`config.mk`:
```
export PLATFORM = asap7
export DESIGN_NAME = toaplan2_csync_gen
export DESIGN_NICKNAME = d
export VERILOG_FILES = /design/src/rtl/toaplan2_csync_gen_pkg.sv /design/src/rtl/tp2_pattern_rom.sv /design/src/rtl/toaplan2_csync_gen.sv
export SDC_FILE = /design/constraint.sdc
export NUM_CORES = 1
export LEC_CHECK = 0
export ABC_AREA = 1
export BUFFER_PORTS_ARGS = -buffer_cell BUFx4_ASAP7_75t_R
export CAP_MARGIN = 20
export CORE_ASPECT_RATIO = 1.4
export CORE_UTILIZATION = 50
export CORNER = WC
export DETAILED_ROUTE_END_ITERATION = 10
export HOLD_SLACK_MARGIN = 3.0
export PLACE_DENSITY = 0.73
export SYNTH_ARGS = -nofsm -noshare
export SYNTH_HDL_FRONTEND = slang
export SYNTH_HIERARCHICAL = 1
export SYNTH_MINIMUM_KEEP_SIZE = 0
export SYNTH_SLANG_ARGS = --single-unit
```
`constraint.sdc`:
```
# times in ps, capacitances in fF
create_clock -name PCLK2x_i -period 677 [get_ports PCLK2x_i]
set_clock_uncertainty 15 [all_clocks]
set_input_delay 101.55 -clock PCLK2x_i [delete_from_list [all_inputs] [get_ports PCLK2x_i]]
set_output_delay 101.55 -clock PCLK2x_i [all_outputs]
set_load 1 [all_outputs]
```
`src/rtl/toaplan2_csync_gen_pkg.sv`:
```
// Toaplan2 raster timing constants, pattern encodings and the shared video-beat type
// used by the composite-sync test-pattern generator.
package toaplan2_csync_gen_pkg;

    // Raster geometry in pixel clocks / lines (pixel clock = PCLK2x / 2).
    localparam int unsigned TP2_H_TOTAL     = 432;
    localparam int unsigned TP2_H_SYNCLEN   = 32;
    localparam int unsigned TP2_H_BACKPORCH = 55;
    localparam int unsigned TP2_H_ACTIVE    = 320;
    localparam int unsigned TP2_V_TOTAL     = 263;
    localparam int unsigned TP2_V_SYNCLEN   = 3;
    localparam int unsigned TP2_V_BACKPORCH = 18;
    localparam int unsigned TP2_V_ACTIVE    = 240;

    localparam int unsigned TP2_BAR_WIDTH   = 40;
    localparam int unsigned TP2_GRID_PITCH  = 32;
    localparam logic [4:0]  TP2_LEVEL_FULL  = 5'd31;

    typedef enum logic [1:0] {
        TP2_PAT_BARS     = 2'd0,
        TP2_PAT_GRID     = 2'd1,
        TP2_PAT_GRADIENT = 2'd2,
        TP2_PAT_CHECKER  = 2'd3
    } tp2_pattern_e;

    typedef struct packed {
        logic [4:0] r;
        logic [4:0] g;
        logic [4:0] b;
    } tp2_rgb_t;

    typedef struct packed {
        tp2_rgb_t   rgb;
        logic       csync_n;
        logic       hsync_n;
        logic       vsync_n;
        logic       de;
        logic [8:0] xpos;
        logic [8:0] ypos;
        logic       frame_change;
    } tp2_video_t;

    // What the output stage shows while in reset or while the generator is idle.
    localparam tp2_video_t TP2_VIDEO_IDLE = '{
        rgb:          '0,
        csync_n:      1'b1,
        hsync_n:      1'b1,
        vsync_n:      1'b1,
        de:           1'b0,
        xpos:         '0,
        ypos:         '0,
        frame_change: 1'b0
    };

    function automatic tp2_rgb_t tp2_mono(input logic on);
        tp2_rgb_t c;
        c.r = on ? TP2_LEVEL_FULL : 5'd0;
        c.g = on ? TP2_LEVEL_FULL : 5'd0;
        c.b = on ? TP2_LEVEL_FULL : 5'd0;
        return c;
    endfunction

    function automatic logic tp2_in_span(input logic [8:0] c,
                                         input logic [8:0] lo,
                                         input logic [8:0] hi);
        return (c >= lo) && (c < hi);
    endfunction

endpackage

```
`src/rtl/tp2_pattern_rom.sv`:
```
// Combinational test-pattern lookup: active-area coordinate, frame parity and
// pattern select in, 5-bit RGB out. Shared by the board timing generators.
module tp2_pattern_rom
    import toaplan2_csync_gen_pkg::*;
(
    input  logic [8:0]   x,
    input  logic [8:0]   y,
    input  logic         parity,
    input  tp2_pattern_e sel,
    output tp2_rgb_t     rgb
);

    logic [2:0] bar;
    logic       on_grid;

    always_comb begin
        bar     = 3'(x / 9'(TP2_BAR_WIDTH));
        on_grid = ((x % 9'(TP2_GRID_PITCH)) == 9'd0) ||
                  ((y % 9'(TP2_GRID_PITCH)) == 9'd0);
        rgb     = '0;
        case (sel)
            TP2_PAT_BARS: begin
                rgb.r = bar[2] ? TP2_LEVEL_FULL : 5'd0;
                rgb.g = bar[1] ? TP2_LEVEL_FULL : 5'd0;
                rgb.b = bar[0] ? TP2_LEVEL_FULL : 5'd0;
            end
            TP2_PAT_GRID: begin
                rgb = tp2_mono(on_grid);
            end
            TP2_PAT_GRADIENT: begin
                rgb.r = x[8:4];
                rgb.g = x[8:4];
                rgb.b = x[8:4];
            end
            TP2_PAT_CHECKER: begin
                // Parity flips the phase every frame so the checker visibly alternates.
                rgb = tp2_mono(x[3] ^ y[3] ^ parity);
            end
            default: begin
                rgb = '0;
            end
        endcase
    end

endmodule

```
`src/rtl/toaplan2_csync_gen.sv`:
```
// Toaplan2-format composite-sync timing and test-pattern source running at half
// the PCLK2x rate, with separated syncs, DE and active-area coordinates alongside.
module toaplan2_csync_gen
    import toaplan2_csync_gen_pkg::*;
#(
    parameter int unsigned H_TOTAL     = TP2_H_TOTAL,
    parameter int unsigned H_SYNCLEN   = TP2_H_SYNCLEN,
    parameter int unsigned H_BACKPORCH = TP2_H_BACKPORCH,
    parameter int unsigned H_ACTIVE    = TP2_H_ACTIVE,
    parameter int unsigned V_TOTAL     = TP2_V_TOTAL,
    parameter int unsigned V_SYNCLEN   = TP2_V_SYNCLEN,
    parameter int unsigned V_BACKPORCH = TP2_V_BACKPORCH,
    parameter int unsigned V_ACTIVE    = TP2_V_ACTIVE
) (
    input  logic       PCLK2x_i,
    input  logic       reset_n,
    input  logic       enable_i,
    input  logic [1:0] pattern_sel_i,
    output logic [4:0] R_o,
    output logic [4:0] G_o,
    output logic [4:0] B_o,
    output logic       CSYNC_o,
    output logic       HSYNC_o,
    output logic       VSYNC_o,
    output logic       DE_o,
    output logic [8:0] xpos,
    output logic [8:0] ypos,
    output logic       frame_change
);

    localparam logic [8:0] H_LAST      = 9'(H_TOTAL - 1);
    localparam logic [8:0] V_LAST      = 9'(V_TOTAL - 1);
    localparam logic [8:0] H_SYNC_END  = 9'(H_SYNCLEN);
    localparam logic [8:0] V_SYNC_END  = 9'(V_SYNCLEN);
    localparam logic [8:0] H_ACT_START = 9'(H_SYNCLEN + H_BACKPORCH);
    localparam logic [8:0] H_ACT_END   = 9'(H_SYNCLEN + H_BACKPORCH + H_ACTIVE);
    localparam logic [8:0] V_ACT_START = 9'(V_SYNCLEN + V_BACKPORCH);
    localparam logic [8:0] V_ACT_END   = 9'(V_SYNCLEN + V_BACKPORCH + V_ACTIVE);

    logic         divctr;
    logic [8:0]   h_ctr;
    logic [8:0]   v_ctr;
    logic         parity;
    tp2_pattern_e pat_q;

    logic         h_wrap;
    logic         v_wrap;

    assign h_wrap = divctr && (h_ctr == H_LAST);
    assign v_wrap = h_wrap && (v_ctr == V_LAST);

    // Raster counters. Parity and the latched pattern survive an idle period;
    // only the position restarts from the top-left corner.
    always_ff @(posedge PCLK2x_i or negedge reset_n) begin
        if (!reset_n) begin
            divctr <= 1'b0;
            h_ctr  <= '0;
            v_ctr  <= '0;
            parity <= 1'b0;
            pat_q  <= TP2_PAT_BARS;
        end else if (!enable_i) begin
            divctr <= 1'b0;
            h_ctr  <= '0;
            v_ctr  <= '0;
        end else begin
            divctr <= ~divctr;
            if (divctr) begin
                h_ctr <= h_wrap ? 9'd0 : h_ctr + 9'd1;
            end
            if (h_wrap) begin
                v_ctr <= v_wrap ? 9'd0 : v_ctr + 9'd1;
            end
            if (v_wrap) begin
                parity <= ~parity;
                pat_q  <= tp2_pattern_e'(pattern_sel_i);
            end
        end
    end

    logic       h_sync_act;
    logic       v_sync_act;
    logic       de_c;
    logic [8:0] x_c;
    logic [8:0] y_c;
    tp2_rgb_t   pat_rgb;
    tp2_video_t vid_d;
    tp2_video_t vid_q;

    always_comb begin
        h_sync_act = h_ctr < H_SYNC_END;
        v_sync_act = v_ctr < V_SYNC_END;
        de_c       = tp2_in_span(h_ctr, H_ACT_START, H_ACT_END) &&
                     tp2_in_span(v_ctr, V_ACT_START, V_ACT_END);
        x_c        = de_c ? (h_ctr - H_ACT_START) : 9'd0;
        y_c        = de_c ? (v_ctr - V_ACT_START) : 9'd0;
    end

    tp2_pattern_rom u_pattern_rom (
        .x      (x_c),
        .y      (y_c),
        .parity (parity),
        .sel    (pat_q),
        .rgb    (pat_rgb)
    );

    always_comb begin
        vid_d              = TP2_VIDEO_IDLE;
        vid_d.rgb          = de_c ? pat_rgb : '0;
        vid_d.hsync_n      = ~h_sync_act;
        vid_d.vsync_n      = ~v_sync_act;
        // No serration: the whole vsync line is held low.
        vid_d.csync_n      = v_sync_act ? 1'b0 : ~h_sync_act;
        vid_d.de           = de_c;
        vid_d.xpos         = x_c;
        vid_d.ypos         = y_c;
        vid_d.frame_change = (v_ctr == 9'd0);
    end

    always_ff @(posedge PCLK2x_i or negedge reset_n) begin
        if (!reset_n) begin
            vid_q <= TP2_VIDEO_IDLE;
        end else if (!enable_i) begin
            vid_q <= TP2_VIDEO_IDLE;
        end else begin
            vid_q <= vid_d;
        end
    end

    assign R_o          = vid_q.rgb.r;
    assign G_o          = vid_q.rgb.g;
    assign B_o          = vid_q.rgb.b;
    assign CSYNC_o      = vid_q.csync_n;
    assign HSYNC_o      = vid_q.hsync_n;
    assign VSYNC_o      = vid_q.vsync_n;
    assign DE_o         = vid_q.de;
    assign xpos         = vid_q.xpos;
    assign ypos         = vid_q.ypos;
    assign frame_change = vid_q.frame_change;

endmodule

```
[Yosys cells after proc, flatten, opt, wreduce, memory -nomap -nowiden]
Cells that the tools add are included.
Storage, ports and cells
  register bits after elaboration: 60
  input port bits: 5
  output and inout bits: 38
Operators by class
  add/sub/neg operators: 4
  div/mod/pow operators: 1
  magnitude comparators: 6
  equality and inequality tests: 7
  muxes and demuxes: 18
  bitwise logic cells: 6
  reduce and logical (&&, ||, !) cells: 11
Operator list (count)
  two-way mux 9 bit: 8
  one-hot mux 15 bit (4 select lines): 1
  two-way mux 38 bit: 1
  zero test 9 bit: 3
  two-way mux 5 bit: 5
  adder 9 x 1 -> 9 bit, second input constant: 2
  equality test 9 bit, second input constant: 2
  < comparator 9 bit, second input constant: 2
  two-way mux 15 bit: 1
  divider 9 x 6 -> 9 bit, second input constant: 1
  >= comparator 9 x 5 -> 1 bit, second input constant: 1
  >= comparator 9 x 7 -> 1 bit, second input constant: 1
  < comparator 9 x 2 -> 1 bit, second input constant: 1
  < comparator 9 x 6 -> 1 bit, second input constant: 1
  subtractor 9 x 5 -> 9 bit, second input constant: 1
  subtractor 9 x 7 -> 9 bit, second input constant: 1
  logical AND 1 bit: 5
  equality test 2 bit, second input constant: 2
  != test 2 x 1 -> 1 bit, second input constant: 2
  NOT 1 bit: 4
  equality test 2 x 1 -> 1 bit, second input constant: 1
  zero test 2 bit: 1
  two-way mux 1 bit: 2
  AND reduction 2 bit: 1
  2 further kinds: 3

[Depth between registers and ports, before layout]
Gate-level depths: netlist (run 1).
  word-level depth: 10
  depth in mapped cells: 22

[Modules after synthesis]
The synthesis (run 1) kept the hierarchy.
Modules (own cells, without submodules)
  toaplan2_csync_gen: times used 1, cells an instance 342, area each 52.342 µm², sequential area each 22.366 µm²
  tp2_pattern_rom: times used 1, cells an instance 64, area each 6.926 µm², sequential area each 0.000 µm²

[Least setup slack after synthesis (run 1)]
No wires, ideal clock.
  path type: flip-flop to flip-flop
  from: register h_ctr[0]
  to: register vid_q, in the netlist B_o[0]
  library setup time: 34.9 ps
  data arrival time: 701.1 ps
  required time: 627.1 ps
  setup slack: -74.0 ps
  cell stages (with the launch flop): 20
  clock period less this slack: 751.0 ps
  cell sequence: DFFASRHQNx1 > NOR2x2 > NAND2x2 > OAI21x1 > NOR2x2 > AO21x1 > BUFx6f > BUFx12f > NOR3x2 > BUFx6f > INVx5 > AOI21x1 > NOR2x1 > OR3x1 > NAND2x1 > OA21x2 > OAI21x1 > NAND2x1 > INVx1 > NOR2x2
RTL lines
  start, declared: line toaplan2_csync_gen.sv:41  | logic [8:0] h_ctr;
  start signal, assigned: line toaplan2_csync_gen.sv:68  | h_ctr <= h_wrap ? 9'd0 : h_ctr + 9'd1;
  end signal, assigned: line toaplan2_csync_gen.sv:125  | vid_q <= vid_d;
  end, declared: line toaplan2_csync_gen.sv:87  | tp2_video_t vid_q;

==> results.md, run 1 <==
- Status: complete, but fails checks
- Failing checks: negative setup slack
- Total CTS buffers: 9
- Avg Synthesized Cell Area: 0.145 µm²
- Synth Cell Area: approximately 59 µm²
- DR pass1 iterations: 4
- WL final: 970 µm
- Nets: 579
- # DRC: 0
- Total core area: 115 µm²
- Post-DP HPWL: approximately 800 µm
- Tightest Pin Transition: approximately 280 ps
- VDD IR max: 0.000638 V
- Lkg Pwr: 994 nW
- Minimum clock period: 700 ps
- TritonCTS clock tree: done
- Final worst slack: -22.9 ps
- Fmax achieved: 1.43 GHz
- Via count: 3671
- Final worst-path cycle share: 103%
- Wire length per cell: between 1 and 1.5 µm
- Max_cap viols: 0
- Share of cells above drive strength 1: 40.9%
- ANT nets after route: 0
- Worst EP arrival: between 700 and 800 ps
- Worst skew pair latency: 91 ps
- Largest net degree at the start of global routing: 60
- DIE WIDTH: 11.1 µm
- Final Hold Viols: 0
- CTS root buf: BUFx4
- Die height: 14.8 µm
- PortBufs: 41
- Ant diodes: 0
- Area delta synth->final: 25.8%
- Core Rows: 47
- H-tree levels: 3
- Final core utilization: 63.9%
- R2r setup slk: -23 ps
- Initial DRC Count: 49
- Hold WC Path Type: input pin to asynchronous set/reset pin
- Clock sinks: about 60
- Max Root-Sink Buffers: 2
- First-pass GRT wire length: between 1500 and 2000 µm
- Final non-filler cell total: 673
- Post-CTS Hold Fix Bufs: 0
- Reg clk slew, reported paths: around 29 ps
- Synth Instances: 403
- Critical path endpoint category: register
- Remaining Overflow, GRT: 0
- Post-DR vias/cell: around 5.5
- # IOs: 43
- Initial Util: 50.8%
- Yosys warnings: 33
- Headroom to the max-slew limit: 13.4%
- Die ar.: 165 µm²
- Max FO, Critical Path: 5
- Fin Hold WS: 23.5 ps
- Critical path type: register to register
- Placed Cells: 646
- Pins over their slew limit: 0
- Setup crit start kind: register
- Global placer's final weighted congestion: 0.548
- Worst endpoint required time: around 720 ps
- Pwr dens: 1730 mW/mm²
- Vias in the first global route: roughly 3800
- Setup-failing EPs final: 15
- Total GRT Usage: 8.04%
- Unrepaired setup endpoints after global routing: true
## placed cells by master, fill, tap and decap left out, types with 3 or more instances in the layout
master       instances
NOR2x1              27
AO21x1               7
DFFASRHQNx1         59
AOI211x1             7
NOR3x1               9
OAI22x1              5
XOR2x2              13
AND2x2               8
OA21x2               5
INVx1               75
INVx2               18
NOR2x2              33
BUFx2               64
TIEHIx1             59
OAI21x1             23
OR2x2                3
OR3x1                3
INVx4                3
NAND2x2              4
NOR3x2               9
OR4x1                3
BUFx3                6
NAND3x1              5
BUFx4               50
AOI21x1             15
AND3x1               9
NAND2x1             30
BUFx6f               6
## state kept, by name, indices dropped and copies added, names as in the netlist, 2 cells and up
name,flops
ypos,8
v_ctr,9
xpos,9
pat_q,2
G_o,5
B_o,5
h_ctr,9
R_o,5
## per-layer routing
layer  vias to the layer above  GRT usage, %  wire length [µm]  share of wire (%)
M6                           0             0                 0                  0
M1                        1501             -                 -                  -
M5                           0          3.36                39                4.0
M4                          36          2.09                49                5.1
M3                         128          19.6               593                 61
M7                           -             0                 0                  0
M2                        2006          13.5               288                 30
## layout make-up
type | instances | area [µm²]
Clock buffer | 14 | 1.75
Clock inverter | 2 | 0.175
Fill cell | 615 | 41.5
Inverter | 97 | 4.74
Multi-Input combinational cell | 229 | 28.8
Sequential cell | 59 | 22.4
Tap cell | 94 | 2.74
Tie cell | 60 | 2.62
Timing Repair Buffer | 118 | 10.4
## critical path, stage by stage, from the launching register on
cell,delay [ps]
DFFASRHQNx1,109
BUFx3,41
NOR2x1,18
OAI21x1,20
OAI21x1,21
NOR2x2,24
AO21x2,62
BUFx6f,38
NOR3x2,27
INVx2,20
AOI21x1,36
NOR2x1,23
OR3x1,54
NAND2x1,22
OA21x2,35
OAI21x1,32
NAND2x1,32
INVx2,21
NOR2x2,16
## where the power goes
| group | internal [mW] | switching, mW |
|---|---|---|
| clock network | 0.0382 | 0.0296 |
| registers | 0.0466 | 0.000643 |
| logic | 0.00323 | 0.00792 |
| total | 0.0881 | 0.0382 |
## final timing paths
path | start | end | cells past startpoint
max in group asynchronous | reset_n | VSYNC_o$_DFF_PN1_ | 1
hold reg to reg | parity$_DFFE_PN0P_ | parity$_DFFE_PN0P_ | 1
setup reg to reg | h_ctr[3]$_DFFE_PN0P_ | B_o[2]$_DFF_PN0_ | 18
setup / recovery | h_ctr[3]$_DFFE_PN0P_ | B_o[2]$_DFF_PN0_ | 18
min in group PCLK2x_i | pattern_sel_i[0] | pat_q[0]$_DFFE_PN0P_ | 3
hold / removal | reset_n | xpos[1]$_DFF_PN0_ | 1
## stage by stage
step                power [mW]  area, µm²  TNS (ps)  setup WS, ps
floorplan               0.0568       61.1      -460         -57.3
global placement        0.0604       70.5      -246         -24.2
detailed placement      0.0605       70.5      -504         -47.9
CTS                      0.128       73.1      -254         -25.0
global route             0.132       73.6      -611         -49.9
finish                   0.127       73.6      -190         -22.9
## repair_timing
item | CTS | global route
gates cloned | 0 | 0
setup buffers | 6 | 5
pin swaps | 8 | 8
endpoints found under the setup margin | 15 | 15
resized for setup | 9 | 2
No activity file was read; power rests on OpenSTA's default activity.
==> run 2: changes to the inputs <==
- REMOVE_ABC_BUFFERS: default -> 1
==> results.md, run 2 (synthesized netlist as in run 1, its figures left out) <==
- Minimum clock period: 691 ps (-8.55 ps)
- RR Endpoint: B_o[1]$_DFF_PN0_
- Reg clk slew, reported paths: 30 ps (about the same)
- Final worst slack: -14.4 ps (+8.55 ps)
- P_sw: 0.0362 mW (-5.3%)
- Post-CTS Hold Fix Bufs: 0 (unchanged)
- Max Root-Sink Buffers: 2 (unchanged)
- Setup-failing EPs final: 8 (-7)
- # IOs: 43 (unchanged)
- Total GRT Usage: 7.74% (-0.30 points)
- Post-DR vias/cell: 5.44 (-0.27%)
- CTS root buf: BUFx4
- Crit-path slowest cell: DFFASRHQNx1
- Wire length per cell: 1.39 µm (-3.7%)
- R2r setup slk: -14 ps (+9 ps)
- Status: complete, but fails checks
- Critical path endpoint category: register
- Share of cells above drive strength 1: 41.6% (+0.70 points)
- Max FO, Critical Path: 6 (+1)
- Combinational Power Share: 9.4% (about the same)
- Final worst-path cycle share: 102% (-1.3 points)
- Final Hold Viols: 0 (unchanged)
- ANT nets after route: 0 (unchanged)
- Via count: 3634 (-1.0%)
- PortBufs: 41 (unchanged)
- Nets: 575 (-0.69%)
- Reg-to-Reg Start: h_ctr[1]$_DFFE_PN0P_
- Setup crit start kind: register
- Pwr Total: 0.128 mW (+0.69%)
- Global placer's final weighted congestion: 0.539 (-1.6%)
- Total Neg Setup Slack: -75.2 ps (+115 ps)
- Critical path's largest stage delay: 110 ps (about the same)
- Max_cap viols: 0 (unchanged)
- WL final: 927 µm (-4.4%)
- Lkg Pwr: 1010 nW (+1.7%)
- Fillers: 604 (-1.8%)
- Initial Util: 50.8% (unchanged)
- Cell repeated most along the worst path: INVx2
- DR top layer: M5
- Switching share of power: 28.2% (-1.8 points)
- CP delay by family, top: simple AND/OR/NAND/NOR gates
- Area delta synth->final: 26.1%
- Most common cell after layout, fill and taps aside: INVx1
- Die height: 14.8 µm (unchanged)
- Die ar.: 165 µm² (unchanged)
- Ant diodes: 0 (unchanged)
- Clock sinks: 59 (unchanged)
- First-pass GRT wire length: 1630 µm (-2.2%)
- Total CTS buffers: 9 (unchanged)
- Initial DRC Count: 36 (-27%)
- Worst skew pair latency: 90 ps (-2 ps)
- Remaining Overflow, GRT: 0 (unchanged)
- Register area: 22.4 µm² (unchanged)
- Final instance area: 73.8 µm² (+0.26%)
- Core Rows: 47 (unchanged)
- R2R depth: 18 (unchanged)
- Headroom to the max-slew limit: 42.9% (+29 points)
- Tightest Pin Transition: 183 ps (-94.4 ps)
- H-tree levels: 3 (unchanged)
- Seq pwr share: 37.0% (-0.2 points)
- Commonest cells after routing, fill and taps aside: INVx1, DFFASRHQNx1, TIEHIx1
- DR pass1 iterations: 2 (-2)
- TritonCTS clock tree: done
- Pwr dens: 1740 mW/mm² (+0.43%)
- Pins over their slew limit: 0 (unchanged)
- Worst EP arrival: 733 ps (-10 ps)
- Worst endpoint required time: 719 ps (about the same)
- Internal: 0.0909 mW (+3.3%)
- Total core area: 115 µm² (unchanged)
- Largest net degree at the start of global routing: 49 (-18%)
- Critical path type: register to register
- Worst path cell trace: NOR2x2 -> NAND2x2 -> INVx2 -> OAI21x1 -> AOI21x1 -> INVx2 -> NAND2x2 -> NOR3x2 -> BUFx3 -> AOI21x1 -> NOR2x1 -> OR3x1 -> NAND2x1 -> OA21x2 -> OAI21x1 -> NAND2x1 -> INVx2 -> NOR2x2
- # DRC: 0 (unchanged)
- WL M4: 52 µm (+6.1%)
- Multi-input logic area: 28.8 µm² (about the same)
- Fmax achieved: 1.45 GHz (+1.2%)
- Vias in the first global route: 3736 (-0.37%)
- M3 routed WL: 563 µm (-5.1%)
- Clock power share: 53.6% (+0.2 points)
- Unrepaired setup endpoints after global routing: true
- Failing checks: negative setup slack
- Wire length on M2: 280 µm (-2.8%)
- VDD IR max: 0.000851 V (+33%)
- Hold WC Path Type: input pin to asynchronous set/reset pin
- Post-DP HPWL: 771 µm (-4.1%)
- Placed inst area: 70.3 µm² (-0.31%)
- DIE WIDTH: 11.1 µm (unchanged)
- Critical path buffers and inverters: 4 (unchanged)
[run 2: cell count changes in the layout (fill, tap and decap cells not counted), moves of 2 or more]
| cell | previous run | this run |
|---|---|---|
| BUFx12f | 0 | 2 |
| INVx2 | 18 | 26 |
| BUFx5 | 2 | 0 |
| INVx1 | 75 | 69 |
| BUFx3 | 6 | 10 |
| INVx4 | 3 | 0 |
| BUFx2 | 64 | 55 |
[run 2: how the worst max path moves through the flow]
stage,from,to,slack [ps],cells past startpoint
2_1_floorplan,h_ctr[5]$_DFFE_PN0P_,B_o[2]$_DFF_PN0_,-236,17
3_3_place_gp,h_ctr[6]$_DFFE_PN0P_,B_o[1]$_DFF_PN0_,-18,14
3_5_place_dp,h_ctr[3]$_DFFE_PN0P_,B_o[1]$_DFF_PN0_,-23,15
4_1_cts,h_ctr[1]$_DFFE_PN0P_,B_o[2]$_DFF_PN0_,-20,18
5_1_grt,h_ctr[1]$_DFFE_PN0P_,B_o[4]$_DFF_PN0_,-44,19
6_report,h_ctr[1]$_DFFE_PN0P_,B_o[1]$_DFF_PN0_,-14,18
[run 2: through the flow]
stage,worst slack (ps),std cells,hold slack [ps],utilization (%)
2_1_floorplan,-236,445,43.7,-
3_3_place_gp,-18.1,642,96.0,61.1
3_5_place_dp,-22.9,642,94.8,61.1
4_1_cts,-19.8,663,30.3,63.5
5_1_grt,-43.9,668,27.0,64.1
6_report,-14.4,668,28.2,64.1
[run 2: timing repair]
item                                    CTS  global route
endpoints found under the setup margin   15            15
gates resized for setup                   7            17
pin swaps                                11            13
setup buffers                             6             5
[run 2: cell type report]
type | instances | share of cell area, %
sequential | 59 | 30.3
tap | 94 | 3.71
multi-input combinational | 229 | 39.0
timing repair buffer | 114 | 14.3
inverter | 97 | 6.48
clock buffer | 15 | 2.61
tie | 60 | 3.56
[run 2: power groups by stage]
| stage | logic (mW) | registers, mW | clock network (mW) |
|---|---|---|---|
| global route | 0.0129 | 0.0474 | 0.0722 |
| detailed placement | 0.0120 | 0.0487 | 0 |
| finish | 0.0121 | 0.0474 | 0.0686 |
| global placement | 0.0119 | 0.0486 | 0 |
| floorplan | 0.00700 | 0.0489 | 0 |
| CTS | 0.0121 | 0.0474 | 0.0694 |
[run 2: layer usage]
metal / vias to the layer above / GRT usage [%]
M3: 103 / 18.8
M2: 1998 / 13.3
M6: 0 / 0
M1: 1492 / -
M7: - / 0
M5: 0 / 2.73
M4: 41 / 2.26
==> run 3: changes to the inputs <==
- CORE_UTILIZATION: 50 -> 40
- CTS_CLUSTER_SIZE: default -> 30
- PLACE_DENSITY: 0.73 -> default
- RECOVER_POWER: default -> 25
==> results.md, run 3 (synthesized netlist as in run 1, its figures left out) <==
- Remaining Overflow, GRT: 0 (unchanged)
- Share of cells above drive strength 1: 40.4% (-1.2 points)
- CTS root buf: BUFx4
- DR pass1 iterations: 3 (+1)
- Max Root-Sink Buffers: 2 (unchanged)
- Internal: 0.0837 mW (-8.0%)
- Fillers: 786 (+30%)
- Pwr Total: 0.121 mW (-5.3%)
- Seq pwr share: 39.0% (+2.0 points)
- Wire length per cell: 1.40 µm (+1.2%)
- Total CTS buffers: 9 (unchanged)
- Die ar.: 199 µm² (+21%)
- PortBufs: 41 (unchanged)
- Vias in the first global route: 3699 (-0.99%)
- Final Hold Viols: 0 (unchanged)
- Setup-failing EPs final: 15 (+7)
- Total Neg Setup Slack: -143 ps (-67.9 ps)
- Clock power share: 51.3% (-2.3 points)
- Unrepaired setup endpoints after global routing: true
- Area delta synth->final: 26.4%
- Core Rows: 52 (+11%)
- Lkg Pwr: 1000 nW (-0.79%)
- TritonCTS clock tree: done
- DIE WIDTH: 12.2 µm (+9.7%)
- Critical path buffers and inverters: 5 (+1)
- Reg clk slew, reported paths: 30 ps (about the same)
- Max FO, Critical Path: 5 (-1)
- Via count: 3634 (unchanged)
- Headroom to the max-slew limit: -29.9% (-73 points)
- CP delay by family, top: simple AND/OR/NAND/NOR gates
- First-pass GRT wire length: 1650 µm (+1.4%)
- Pwr dens: 1640 mW/mm² (-5.5%)
- Max_cap viols: 0 (unchanged)
- Hold WC Path Type: input pin to register
- Worst endpoint required time: 720 ps (about the same)
- Most common cell after layout, fill and taps aside: INVx1
- Fin Hold WS: 35.2 ps (+6.96 ps)
- Ant diodes: 0 (unchanged)
- Crit-path slowest cell: DFFASRHQNx1
- Placed Cells: 657 (+2.3%)
- Setup crit start kind: register
- Die height: 16.3 µm (+10%)
- Fmax achieved: 1.44 GHz (-0.51%)
- Switching share of power: 30.2% (+2.0 points)
- Final core utilization: 51.9% (-12 points)
- Worst EP arrival: 738 ps (+4 ps)
- Minimum clock period: 695 ps (+3.56 ps)
- Final non-filler cell total: 683 (+2.2%)
- Combinational Power Share: 9.7% (+0.3 points)
- Critical path's largest stage delay: 102 ps (-8 ps)
- Post-DP HPWL: 798 µm (+3.5%)
- # DRC: 0 (unchanged)
- Critical path type: register to register
- Status: complete, but fails checks
- Total core area: 143 µm² (+24%)
- Pins over their slew limit: 60 (+60)
- Post-DR vias/cell: 5.32 (-2.2%)
- # IOs: 43 (unchanged)
- ANT nets after route: 0 (unchanged)
- Tightest Pin Transition: 416 ps (+233 ps)
- H-tree levels: 3 (unchanged)
- Failing checks: max-slew violations, negative setup slack
- WL final: 959 µm (+3.5%)
- VDD IR max: 0.000720 V (-15%)
- Commonest cells after routing, fill and taps aside: INVx1, BUFx2, DFFASRHQNx1, TIEHIx1, BUFx4
- Post-CTS Hold Fix Bufs: 0 (unchanged)
- Global placer's final weighted congestion: 0.528 (-2.2%)
- Initial Util: 41.1% (-9.8 points)
- P_sw: 0.0367 mW (+1.5%)
- Total GRT Usage: 6.45% (-1.3 points)
- Largest net degree at the start of global routing: 60 (+22%)
- Nets: 580 (+0.87%)
- Worst path cell trace: BUFx6f -> INVx8 -> NOR2x2 -> NAND2x1 -> OAI21x1 -> NOR2x2 -> AO21x2 -> BUFx6f -> BUFx12f -> NOR3x2 -> OR5x1 -> AOI21x1 -> AOI211x1 -> NAND2x1 -> INVx2 -> NOR2x2
- Critical path endpoint category: register
- Final worst-path cycle share: 103% (+0.53 points)
- Clock sinks: 59 (unchanged)
- Worst skew pair latency: 90 ps (about the same)
- Final worst slack: -18.0 ps (-3.56 ps)
- Cell repeated most along the worst path: NOR2x2
- Initial DRC Count: 53 (+47%)
==> run 3: changes by cell type in the layout (fill, tap and decap cells not counted), moves of 2 or more <==
cell and change:
BUFx2 +9, BUFx3 -4, BUFx5 +2, INVx1 +9, INVx2 -9
==> run 3: worst paths after layout <==
path,startpoint,end,slack [ps],depth (start not counted)
min in group asynchronous,reset_n,v_ctr[5]$_DFFE_PN0P_,79,1
worst max-delay path,h_ctr[5]$_DFFE_PN0P_,B_o[3]$_DFF_PN0_,-18,16
worst min-delay path,pattern_sel_i[1],pat_q[1]$_DFFE_PN0P_,35,3
worst min register to register,parity$_DFFE_PN0P_,parity$_DFFE_PN0P_,96,1
worst max register to register,h_ctr[5]$_DFFE_PN0P_,B_o[3]$_DFF_PN0_,-18,16
max in group asynchronous,reset_n,HSYNC_o$_DFF_PN1_,394,1
==> run 3: cell type report <==
| class | instances | area [µm²] | share of cell area (%) |
|---|---|---|---|
| Clock inverter | 1 | 0.0729 | 0.0986 |
| Inverter | 97 | 4.65 | 6.29 |
| Tap cell | 104 | 3.03 | 4.10 |
| Tie cell | 60 | 2.62 | 3.55 |
| Clock buffer | 14 | 1.62 | 2.19 |
| Sequential cell | 59 | 22.4 | 30.2 |
| Timing Repair Buffer | 119 | 10.8 | 14.6 |
| Multi-Input combinational cell | 229 | 28.8 | 38.9 |
==> run 3: timing repair <==
action / 4_1_cts / 5_1_grt
setup buffers: 7 / 4
gates resized for setup: 9 / 5
endpoints found under the setup margin: 15 / 15
pin swaps: 22 / 12
==> run 3: power by group through the flow <==
| stage | clock, mW | combinational, mW | sequential, mW |
|---|---|---|---|
| after global routing | 0.0661 | 0.0126 | 0.0474 |
| after detailed placement | 0 | 0.0119 | 0.0486 |
| final | 0.0622 | 0.0118 | 0.0474 |
| after CTS | 0.0630 | 0.0119 | 0.0474 |
| after global placement | 0 | 0.0118 | 0.0486 |
| after floorplan | 0 | 0.00700 | 0.0489 |
==> run 3: per-layer routing <==
metal / wire [µm] / vias to the layer above / GRT usage [%]
M1: - / 1502 / -
M2: 303 / 2010 / 11.0
M3: 579 / 85 / 15.6
M4: 43 / 37 / 2.04
M5: 33 / 0 / 2.26
M6: 0 / 0 / 0
M7: 0 / - / 0
==> run 3: worst reg2reg max path, delay by kind of cell (launching register included) <==
kind / cells / stage delay (ps)
AND/OR/NAND/NOR: 7 / 212
flip-flops: 1 / 102
buffers and inverters: 5 / 152
AO/OA/AOI/OAI: 4 / 183
==> run 3: stage by stage <==
step / area [µm²] / setup WS, ps
CTS: 73.6 / -19.8
global route: 73.9 / -47.8
floorplan: 58.3 / -236
finish: 73.9 / -18.0
detailed placement: 71.0 / -29.9
global placement: 71.0 / -25.7
